--- src/rtl/ts_pkg.sv ---
// ts_pkg: constants and FSM state type shared by the TS sync/lock slice.
//   TS_SYNC_BYTE  MPEG-2 TS sync byte value
//   TS_LEN_188    plain TS packet length
//   TS_LEN_204    RS-coded TS packet length
//   ts_state_e    sync FSM states (HUNT, VERIFY, LOCKED)
package ts_pkg;

   localparam logic [7:0] TS_SYNC_BYTE = 8'h47;
   localparam int         TS_LEN_188   = 188;
   localparam int         TS_LEN_204   = 204;

   typedef enum logic [1:0] {
      HUNT   = 2'd0,
      VERIFY = 2'd1,
      LOCKED = 2'd2
   } ts_state_e;

endpackage

--- src/rtl/ts_pos_counter.sv ---
// ts_pos_counter: byte position inside a TS packet, counted in valid bytes.
//   clk       clock, rising edge
//   rst       synchronous active-high reset (pos -> 0)
//   en        advance qualifier (byte_valid); nothing changes while low
//   clr       force pos to 0 on an enabled byte
//   load1     force pos to 1 on an enabled byte (sync byte just seen at 0)
//   pos       current position, 0..PKT_LEN-1
//   at_start  pos == 0 (sync byte slot)
//   at_end    pos == PKT_LEN-1 (last byte of packet)
module ts_pos_counter
   import ts_pkg::*;
#(
   parameter int PKT_LEN = TS_LEN_188,
   parameter int POS_W   = (PKT_LEN > 1) ? $clog2(PKT_LEN) : 1
) (
   input  logic             clk,
   input  logic             rst,
   input  logic             en,
   input  logic             clr,
   input  logic             load1,
   output logic [POS_W-1:0] pos,
   output logic             at_start,
   output logic             at_end
);

   assign at_start = (pos == '0);
   assign at_end   = (pos == POS_W'(PKT_LEN - 1));

   always_ff @(posedge clk) begin
      if (rst) begin
         pos <= '0;
      end else if (en) begin
         if (clr)         pos <= '0;
         else if (load1)  pos <= POS_W'(1);
         else if (at_end) pos <= '0;
         else             pos <= pos + POS_W'(1);
      end
   end

endmodule

--- src/rtl/ts_sync_lock.sv ---
// ts_sync_lock: single-channel MPEG-2 TS sync acquisition with flywheel lock.
//   clk           clock, rising edge
//   rst           synchronous active-high reset
//   byte_in       stream byte
//   byte_valid    byte_in qualifier; all state advances only on valid bytes
//   byte_out      registered byte_in (0 when not valid)
//   valid         registered byte_valid
//   sync          byte_out is a packet start while locked
//   locked        lock status aligned with byte_out (holds across gaps)
//   pkt_end       byte_out is the last byte of a locked packet
//   sync_err      pulse: sync slot held a non-sync byte while locked
//   lock_lost     pulse: lock dropped on this byte
//   sync_err_cnt  saturating count of sync_err pulses
module ts_sync_lock
   import ts_pkg::*;
#(
   parameter int         PKT_LEN      = TS_LEN_188,
   parameter logic [7:0] SYNC_BYTE    = TS_SYNC_BYTE,
   parameter int         LOCK_COUNT   = 5,
   parameter int         UNLOCK_COUNT = 3
) (
   input  logic        clk,
   input  logic        rst,
   input  logic [7:0]  byte_in,
   input  logic        byte_valid,
   output logic [7:0]  byte_out,
   output logic        valid,
   output logic        sync,
   output logic        locked,
   output logic        pkt_end,
   output logic        sync_err,
   output logic        lock_lost,
   output logic [15:0] sync_err_cnt
);

   localparam int POS_W  = (PKT_LEN > 1) ? $clog2(PKT_LEN) : 1;
   localparam int GOOD_W = $clog2(LOCK_COUNT + 1);
   localparam int MISS_W = (UNLOCK_COUNT > 1) ? $clog2(UNLOCK_COUNT + 1) : 1;

   ts_state_e          state, state_nxt;
   logic [GOOD_W-1:0]  good, good_nxt, good_inc;
   logic [MISS_W-1:0]  miss, miss_nxt, miss_inc;
   logic [POS_W-1:0]   pos;
   logic               at_start, at_end;
   logic               pos_clr, pos_load1;
   logic               is_sync;
   logic               sync_d, pkt_end_d, err_d, lost_d;

   ts_pos_counter #(
      .PKT_LEN (PKT_LEN),
      .POS_W   (POS_W)
   ) u_pos (
      .clk      (clk),
      .rst      (rst),
      .en       (byte_valid),
      .clr      (pos_clr),
      .load1    (pos_load1),
      .pos      (pos),
      .at_start (at_start),
      .at_end   (at_end)
   );

   assign is_sync  = (byte_in == SYNC_BYTE);
   assign good_inc = good + GOOD_W'(1);
   assign miss_inc = miss + MISS_W'(1);

   // State register (with its good/miss counters)
   always_ff @(posedge clk) begin
      if (rst) begin
         state <= HUNT;
         good  <= '0;
         miss  <= '0;
      end else if (byte_valid) begin
         state <= state_nxt;
         good  <= good_nxt;
         miss  <= miss_nxt;
      end
   end

   // Next state and per-byte flags. Everything is gated by byte_valid so
   // idle cycles leave the FSM, counters and position untouched.
   always_comb begin
      state_nxt = state;
      good_nxt  = good;
      miss_nxt  = miss;
      pos_clr   = 1'b0;
      pos_load1 = 1'b0;
      sync_d    = 1'b0;
      pkt_end_d = 1'b0;
      err_d     = 1'b0;
      lost_d    = 1'b0;
      if (byte_valid) begin
         case (state)
            HUNT: begin
               if (is_sync) begin
                  pos_load1 = 1'b1;
                  good_nxt  = GOOD_W'(1);
                  state_nxt = VERIFY;
               end else begin
                  pos_clr = 1'b1;
               end
            end
            VERIFY: begin
               if (at_start) begin
                  if (is_sync) begin
                     if (good_inc == GOOD_W'(LOCK_COUNT)) begin
                        state_nxt = LOCKED;
                        good_nxt  = '0;
                        miss_nxt  = '0;
                        sync_d    = 1'b1;
                     end else begin
                        good_nxt = good_inc;
                     end
                  end else begin
                     // mismatching byte is consumed, not retried as a candidate
                     state_nxt = HUNT;
                     good_nxt  = '0;
                     pos_clr   = 1'b1;
                  end
               end
            end
            LOCKED: begin
               pkt_end_d = at_end;
               if (at_start) begin
                  if (is_sync) begin
                     miss_nxt = '0;
                     sync_d   = 1'b1;
                  end else if (miss_inc == MISS_W'(UNLOCK_COUNT)) begin
                     state_nxt = HUNT;
                     miss_nxt  = '0;
                     err_d     = 1'b1;
                     lost_d    = 1'b1;
                     pos_clr   = 1'b1;
                  end else begin
                     // flywheel: keep flagging the expected packet start
                     miss_nxt = miss_inc;
                     sync_d   = 1'b1;
                     err_d    = 1'b1;
                  end
               end
            end
            default: begin
               state_nxt = HUNT;
               good_nxt  = '0;
               miss_nxt  = '0;
               pos_clr   = 1'b1;
            end
         endcase
      end
   end

   // Registered outputs, one cycle behind byte_in
   always_ff @(posedge clk) begin
      if (rst) begin
         byte_out     <= '0;
         valid        <= 1'b0;
         sync         <= 1'b0;
         locked       <= 1'b0;
         pkt_end      <= 1'b0;
         sync_err     <= 1'b0;
         lock_lost    <= 1'b0;
         sync_err_cnt <= '0;
      end else begin
         byte_out  <= byte_valid ? byte_in : 8'h00;
         valid     <= byte_valid;
         sync      <= sync_d;
         pkt_end   <= pkt_end_d;
         sync_err  <= err_d;
         lock_lost <= lost_d;
         if (byte_valid)
            locked <= (state_nxt == LOCKED);
         if (err_d && (sync_err_cnt != 16'hFFFF))
            sync_err_cnt <= sync_err_cnt + 16'd1;
      end
   end

endmodule

--- config.mk ---
export PLATFORM = asap7
export DESIGN_NAME = ts_sync_lock
export DESIGN_NICKNAME = d
export VERILOG_FILES = /design/src/rtl/ts_pkg.sv /design/src/rtl/ts_pos_counter.sv /design/src/rtl/ts_sync_lock.sv
export SDC_FILE = /design/constraint.sdc
export NUM_CORES = 1
export LEC_CHECK = 0
export ABC_CLOCK_PERIOD_IN_PS = 380
export BUFFER_PORTS_ARGS = -buffer_cell BUFx2_ASAP7_75t_R
export CORE_ASPECT_RATIO = 1.1
export CORE_MARGIN = 1
export CORE_UTILIZATION = 57
export CORNER = TC
export CTS_CLUSTER_DIAMETER = 50
export CTS_CLUSTER_SIZE = 30
export DETAILED_ROUTE_END_ITERATION = 16
export PLACE_DENSITY = 0.92
export RECOVER_POWER = 50
export SYNTH_ARGS = -nofsm -noshare
export SYNTH_HDL_FRONTEND = slang
export SYNTH_SLANG_ARGS = --single-unit
--- constraint.sdc ---
# times in ps, capacitances in fF
create_clock -name clk -period 380 [get_ports clk]
set_clock_uncertainty 10 [all_clocks]
set_input_delay 57 -clock clk [delete_from_list [all_inputs] [get_ports clk]]
set_output_delay 57 -clock clk [all_outputs]
set_load 1 [all_outputs]
==> results of run 1 <==
synth_stat cells:
cell / number / area, µm²
AND2x2: 15 / 1.312
AND3x1: 25 / 2.187
AND3x2: 1 / 0.1021
AND4x1: 7 / 0.7144
AND5x1: 2 / 0.2333
AO21x1: 9 / 0.7873
AO31x2: 1 / 0.2333
AO32x1: 1 / 0.1166
AOI21x1: 5 / 0.5832
AOI22x1: 1 / 0.1458
BUFx2: 8 / 0.5832
BUFx6f: 1 / 0.1458
DFFHQNx1: 45 / 13.12
INVx1: 46 / 2.012
NAND2x1: 12 / 1.050
NAND2x2: 1 / 0.1458
NAND3x1: 2 / 0.3208
NOR2x1: 13 / 1.137
NOR3x1: 1 / 0.1604
OA211x2: 14 / 1.633
OA21x2: 8 / 0.8165
OA31x2: 1 / 0.2187
OAI21x1: 8 / 0.9331
OR2x2: 6 / 0.5249
OR3x1: 10 / 0.8748
OR3x2: 1 / 0.1021
OR4x1: 8 / 0.8165
OR5x1: 2 / 0.2333
XNOR2x2: 5 / 0.8019
XOR2x2: 1 / 0.1604
sequential cells by signal, indices dropped and copies added (netlist names):
name          cells
state             2
miss              2
sync              1
sync_err          1
good              3
sync_err_cnt     16
lock_lost         1
locked            1
pkt_end           1
u_pos.pos         8
byte_out          8
valid             1
metrics by stage:
| stage | cells | hold slack, ps | utilization (%) | area [µm²] |
|---|---|---|---|---|
| floorplan | 260 | 40.52 | - | 32.21 |
| global placement | 353 | 42.29 | 67.83 | 36.55 |
| detailed placement | 353 | 42.50 | 67.83 | 36.55 |
| CTS | 363 | 0.007189 | 69.26 | 37.32 |
| global route | 369 | 6.473 | 70.02 | 37.73 |
| finish | 369 | 8.884 | 70.02 | 37.73 |
power by group through the flow:
| stage | logic [W] | clock network [W] | registers (W) |
|---|---|---|---|
| 3_5_place_dp | 0.0000167 | 0 | 0.000148 |
| 4_1_cts | 0.0000171 | 0.0000676 | 0.000142 |
| 5_1_grt | 0.0000190 | 0.0000714 | 0.000142 |
| 3_3_place_gp | 0.0000165 | 0 | 0.000148 |
| 6_report | 0.0000181 | 0.0000667 | 0.000142 |
| 2_1_floorplan | 0.0000125 | 0 | 0.000148 |
worst paths after layout:
check / start / to / slack (ps)
worst max register to register: sync_err_cnt[3] / sync_err_cnt[5] / 24
worst min register to register: locked / locked / 41
worst max-delay path: sync_err_cnt[3] / sync_err_cnt[5] / 24
worst min-delay path: rst / sync_err_cnt[10] / 9
worst max-delay path, stage by stage, from the launching register on:
cell	delay, ps
DFFHQNx1	72
OR5x1	67
OR4x1	58
OR3x2	52
NAND2x2	34
OR3x1	26
AND3x2	27
layout make-up:
class / instances / area, µm²
Tap cell: 56 / 1.633
Fill cell: 291 / 16.15
Clock inverter: 1 / 0.07290
Inverter: 46 / 2.012
Multi-Input combinational cell: 160 / 16.34
Timing Repair Buffer: 54 / 3.995
Clock buffer: 7 / 0.5540
Sequential cell: 45 / 13.12
layer usage:
| layer | GRT usage (%) | part of all wire (%) |
|---|---|---|
| M7 | 0 | 0 |
| M6 | 0 | 0 |
| M5 | 3.146 | 3.5 |
| M4 | 2.252 | 9.0 |
| M3 | 13.77 | 47 |
| M2 | 18.92 | 41 |
placed cells by master (no fill, tap or decap), types with 2 or more instances in the layout:
cell type,n
AND2x2,15
AND3x1,25
AND4x1,7
AND5x1,2
AO21x1,9
AOI21x1,5
BUFx2,56
BUFx3,4
DFFHQNx1,45
INVx1,46
NAND2x1,12
NAND3x1,2
NOR2x1,13
OA211x2,14
OA21x2,8
OAI21x1,8
OR2x2,6
OR3x1,10
OR4x1,8
OR5x1,2
XNOR2x2,5
logic make-up (layout without fill, tap and decap cells):
| family | Yosys count | in the layout | synth area share, % |
|---|---|---|---|
| simple gates | 106 | 106 | 30.78 |
| buf+inv | 55 | 108 | 8.511 |
| compound gates | 48 | 48 | 16.98 |
| flops | 45 | 45 | 40.74 |
| xor+xnor | 6 | 6 | 2.988 |
repair_timing:
item	in CTS	in global routing
resized for setup	0	0
hold endpoints to repair	2	6
endpoints found under the setup margin	0	0
hold buffers	2	6
==> out/qor.txt, run 1 <==
clock transition at the registers of the reported paths - 41 ps
die area - 90.61 µm²
Crit path arrival time - 395 ps
status - complete, no violations
static leakage - 35.72 nW
vias in the first global route - 2,132
RSZ-0062 raised after global routing - false
Routed wire per std cell - 1.531 µm
post-CTS setup buffer count - 0
Setup WS pre-CTS - 26.41 ps
sw frac - 24.78%
vias per cell - 6.390
Pwr Density - 6009 nW/µm²
WL final - 565 µm
Max FO, Critical Path - 12
sequential fraction of the synthesis area - 40.74%
hpwl dp - 421.9 µm
NetSw - 0.00005618 W
Max Clk Rate - 2806 MHz
first-pass GRT wire length - 932 µm
sum of negative setup slack - 0 ps
IO Pins - 41
DR pass1 iterations - 3
Clock Path Buffers - 2
ratio of cells with drive above 1 in the final layout - 37.06%
worst-skew pair later-pin latency - 56 ps
routed length on M3 - 264 µm
wire length on M2 - 229 µm
Root Driver - BUFx2
final net count - 323
Final ANT Viol Nets - 0
Worst VDD drop - 1.818 mV
Core ar. - 53.89 µm²
worst hold path type - in -> reg
WL M4 - 51 µm
Tot GR Track Use - 7.775%
Hold Path Stages - 2
DRC viols - 0
# setup viols final - 0
Clock power frac - 29.4%
post-layout min period - 356.4 ps
Worst R2R Path Depth - 6
Final Worst Setup Slack - 23.58 ps
starting density of the core - 59.77%
Critical Path Start Type - flip-flop
Layout area overhead - 17.16%
ANT cells - 0
largest net degree at the start of global routing - 20
Slew Limit Fails - 0
Int Pwr - 0.0001705 W
kind of critical path - reg -> reg
routability cong. - 0.5102
synthesized instance count - 260
CTS buffer count - 5
syn_nets - 271
Flop pwr share - 62.6%
total power - 0.0002268 W
Clock Sinks - 45
Ys Warns - 1
IO buf count - 40
fin crit share - 93.79%
total grt overflow - 0
Least-Margin Pin Slew - 70.69 ps
Die Span Y - 9.884 µm
mapped cell area - 32.21 µm²
TritonCTS clock tree - done
die width - 9.167 µm
DRT iter0 DRCs - 73
Yosys reg bits - 45
total of max-cap violations - 0
synth unique cells - 30
CP required - 419 ps
final hold viol count - 0
Rows - 28
via count - 2,358
critical path capture point type - flip-flop
Mean Syn Cell Area - 0.1239 µm²
Slew headroom - 77.91%
Comb power frac - 8.0%
# H-tree levels - 2
Power figures use the tool's default switching activity.
==> run 2, diff against run 1 <==
--- a/config.mk
+++ b/config.mk
@@ -14,8 +14,10 @@
 export CTS_CLUSTER_DIAMETER = 50
 export CTS_CLUSTER_SIZE = 30
 export DETAILED_ROUTE_END_ITERATION = 16
-export PLACE_DENSITY = 0.92
+export PLACE_DENSITY = 0.91
 export RECOVER_POWER = 50
 export SYNTH_ARGS = -nofsm -noshare
 export SYNTH_HDL_FRONTEND = slang
+export SYNTH_HIERARCHICAL = 1
+export SYNTH_MINIMUM_KEEP_SIZE = 0
 export SYNTH_SLANG_ARGS = --single-unit
==> out/qor.txt, run 2 <==
status - complete, no violations
DRC viols - 0 (unchanged)
ratio of cells with drive above 1 in the final layout - 36.39% (-0.67 points)
Top reg by flops - sync_err_cnt
# setup viols final - 0 (unchanged)
final net count - 327 (+1.2%)
Clock power frac - 29.6% (+0.2 points)
critical path capture point type - flip-flop
commonest non-fill, non-tap cell in the layout - INVx1
Routed wire per std cell - 1.644 µm (+7.4%)
Setup WS pre-CTS - 35.58 ps (+9.175 ps)
via count - 2,502 (+6.1%)
Max Clk Rate - 2800 MHz (-0.21%)
Clock Sinks - 45 (unchanged)
Crit path arrival time - 408 ps (+13 ps)
Pwr Density - 5970 nW/µm² (-0.66%)
hpwl dp - 458.6 µm (+8.7%)
critical hold path startpoint - byte_in[5]
RSZ-0062 raised after global routing - false
Final Worst Setup Slack - 22.82 ps (-0.7598 ps)
filler instances - 283 (-2.7%)
Finished Layout Cells - 374 (+1.4%)
synthesized instance count - 268 (+3.1%)
Die Span Y - 10.12 µm (+2.4%)
Core ar. - 57.50 µm² (+6.7%)
total grt overflow - 0 (unchanged)
NetSw - 0.00005834 W (+3.8%)
total of max-cap violations - 0 (unchanged)
Worst VDD drop - 1.947 mV (+7.1%)
mapped cell area - 34.19 µm² (+6.2%)
Ys Warns - 33 (+32)
static leakage - 36.19 nW (+1.3%)
most frequent cells in the layout - INVx1 (52), BUFx2 (48), DFFHQNx1 (45), AND3x1 (21)
Worst Setup SP - u_pos/pos[2]
ANT cells - 0 (unchanged)
syn_nets - 279 (+3.0%)
Mean Syn Cell Area - 0.1276 µm² (+3.0%)
kind of critical path - reg -> reg
Final Core Density - 68.71% (-1.3 points)
Int Pwr - 0.0001775 W (+4.1%)
max reg flops - 16 (unchanged)
vias per cell - 6.690 (+4.7%)
Slew Limit Fails - 0 (unchanged)
Comb power frac - 10.2% (+2.2 points)
fin crit share - 93.99% (+0.20 points)
CP required - 431 ps (+13 ps)
Least-Margin Pin Slew - 109.8 ps (+39.09 ps)
clock transition at the registers of the reported paths - 42 ps (about the same)
TritonCTS clock tree - done
largest registers - sync_err_cnt x16, byte_out x8, u_pos/pos x8
CTS buffer count - 5 (unchanged)
Flop pwr share - 60.1% (-2.5 points)
sw frac - 24.73% (-0.044 points)
post-layout min period - 357.2 ps (+0.7598 ps)
DR pass1 iterations - 3 (unchanged)
Slew headroom - 65.69% (-12 points)
die area - 94.98 µm² (+4.8%)
dpl cells - 366 (+3.7%)
IO buf count - 40 (unchanged)
DRT iter0 DRCs - 40 (-45%)
Final ANT Viol Nets - 0 (unchanged)
Critical Path Start Type - flip-flop
die width - 9.384 µm (+2.4%)
sum of negative setup slack - 0 ps (unchanged)
routability cong. - 0.5355 (+5.0%)
Max FO, Critical Path - 10 (-2)
worst hold path type - in -> reg
Root Driver - BUFx2
Clock Path Buffers - 2 (unchanged)
starting density of the core - 59.46% (-0.31 points)
WL final - 615 µm (+8.8%)
largest net degree at the start of global routing - 25 (+25%)
post-CTS sizing - 0 (unchanged)
final hold viol count - 0 (unchanged)
IO Pins - 41 (unchanged)
Layout area overhead - 15.57%
Rows - 29 (+3.6%)
first-pass GRT wire length - 996 µm (+6.9%)
vias in the first global route - 2,318 (+8.7%)
worst-skew pair later-pin latency - 56 ps (about the same)
Tot GR Track Use - 8.102% (+0.33 points)
# H-tree levels - 2 (unchanged)
origin of the critical flop-to-flop path - u_pos/pos[2]
==> run 2: layout make-up <==
type	instances	area [µm²]	area share (%)
Clock inverter	1	0.07290	0.1845
Clock buffer	6	0.5686	1.439
Inverter	52	2.274	5.756
Tap cell	58	1.691	4.280
Multi-Input combinational cell	159	17.77	44.98
Sequential cell	45	13.12	33.21
Timing Repair Buffer	53	4.010	10.15
==> run 2: through the flow <==
step,hold slack [ps],total power (W),area [µm²]
finish,3.185,0.0002359,39.51
global route,0.6089,0.0002402,39.51
CTS,1.569,0.0002358,39.47
detailed placement,46.06,0.0001724,38.83
global placement,45.30,0.0001720,38.83
floorplan,44.17,0.0001657,34.19
==> run 2: path summary, 6_finish.rpt <==
kind / end / slack (ps) / cells after the start
hold / removal: byte_out[5] / 3 / 2
setup / recovery: u_pos/pos[7] / 23 / 9
setup reg to reg: u_pos/pos[7] / 23 / 9
hold reg to reg: sync_err_cnt[15] / 44 / 1
==> run 2: worst max-delay path, cell delays in order, from the launching register on <==
cell      delay, ps
DFFHQNx1         75
AND4x2           42
AND5x1           44
BUFx2            34
AO32x1           27
AO22x1           23
AND2x2           25
NOR3x1           13
AO22x2           42
AND2x4           25
==> run 2: metal layers <==
| layer | routed length (µm) | global-route usage, % | vias to the layer above |
|---|---|---|---|
| M5 | 17 | 2.466 | 0 |
| M4 | 56 | 2.469 | 21 |
| M6 | 0 | 0 | 0 |
| M3 | 319 | 17.52 | 139 |
| M7 | 0 | 0 | - |
| M2 | 220 | 16.65 | 1313 |
| M1 | - | - | 1029 |
==> run 2: power groups by stage <==
stage	sequential [W]	clock [W]	combinational [W]
after global routing	0.000142	0.0000730	0.0000252
after floorplan	0.000149	0	0.0000169
after global placement	0.000148	0	0.0000237
after detailed placement	0.000148	0	0.0000241
after CTS	0.000142	0.0000697	0.0000242
final	0.000142	0.0000699	0.0000241
==> run 2: timing repair <==
| action | CTS | global route |
|---|---|---|
| setup endpoints to repair | 0 | 0 |
| hold buffers | 0 | 1 |
| endpoints found under the hold margin | 0 | 1 |
| setup buffers | 0 | 0 |
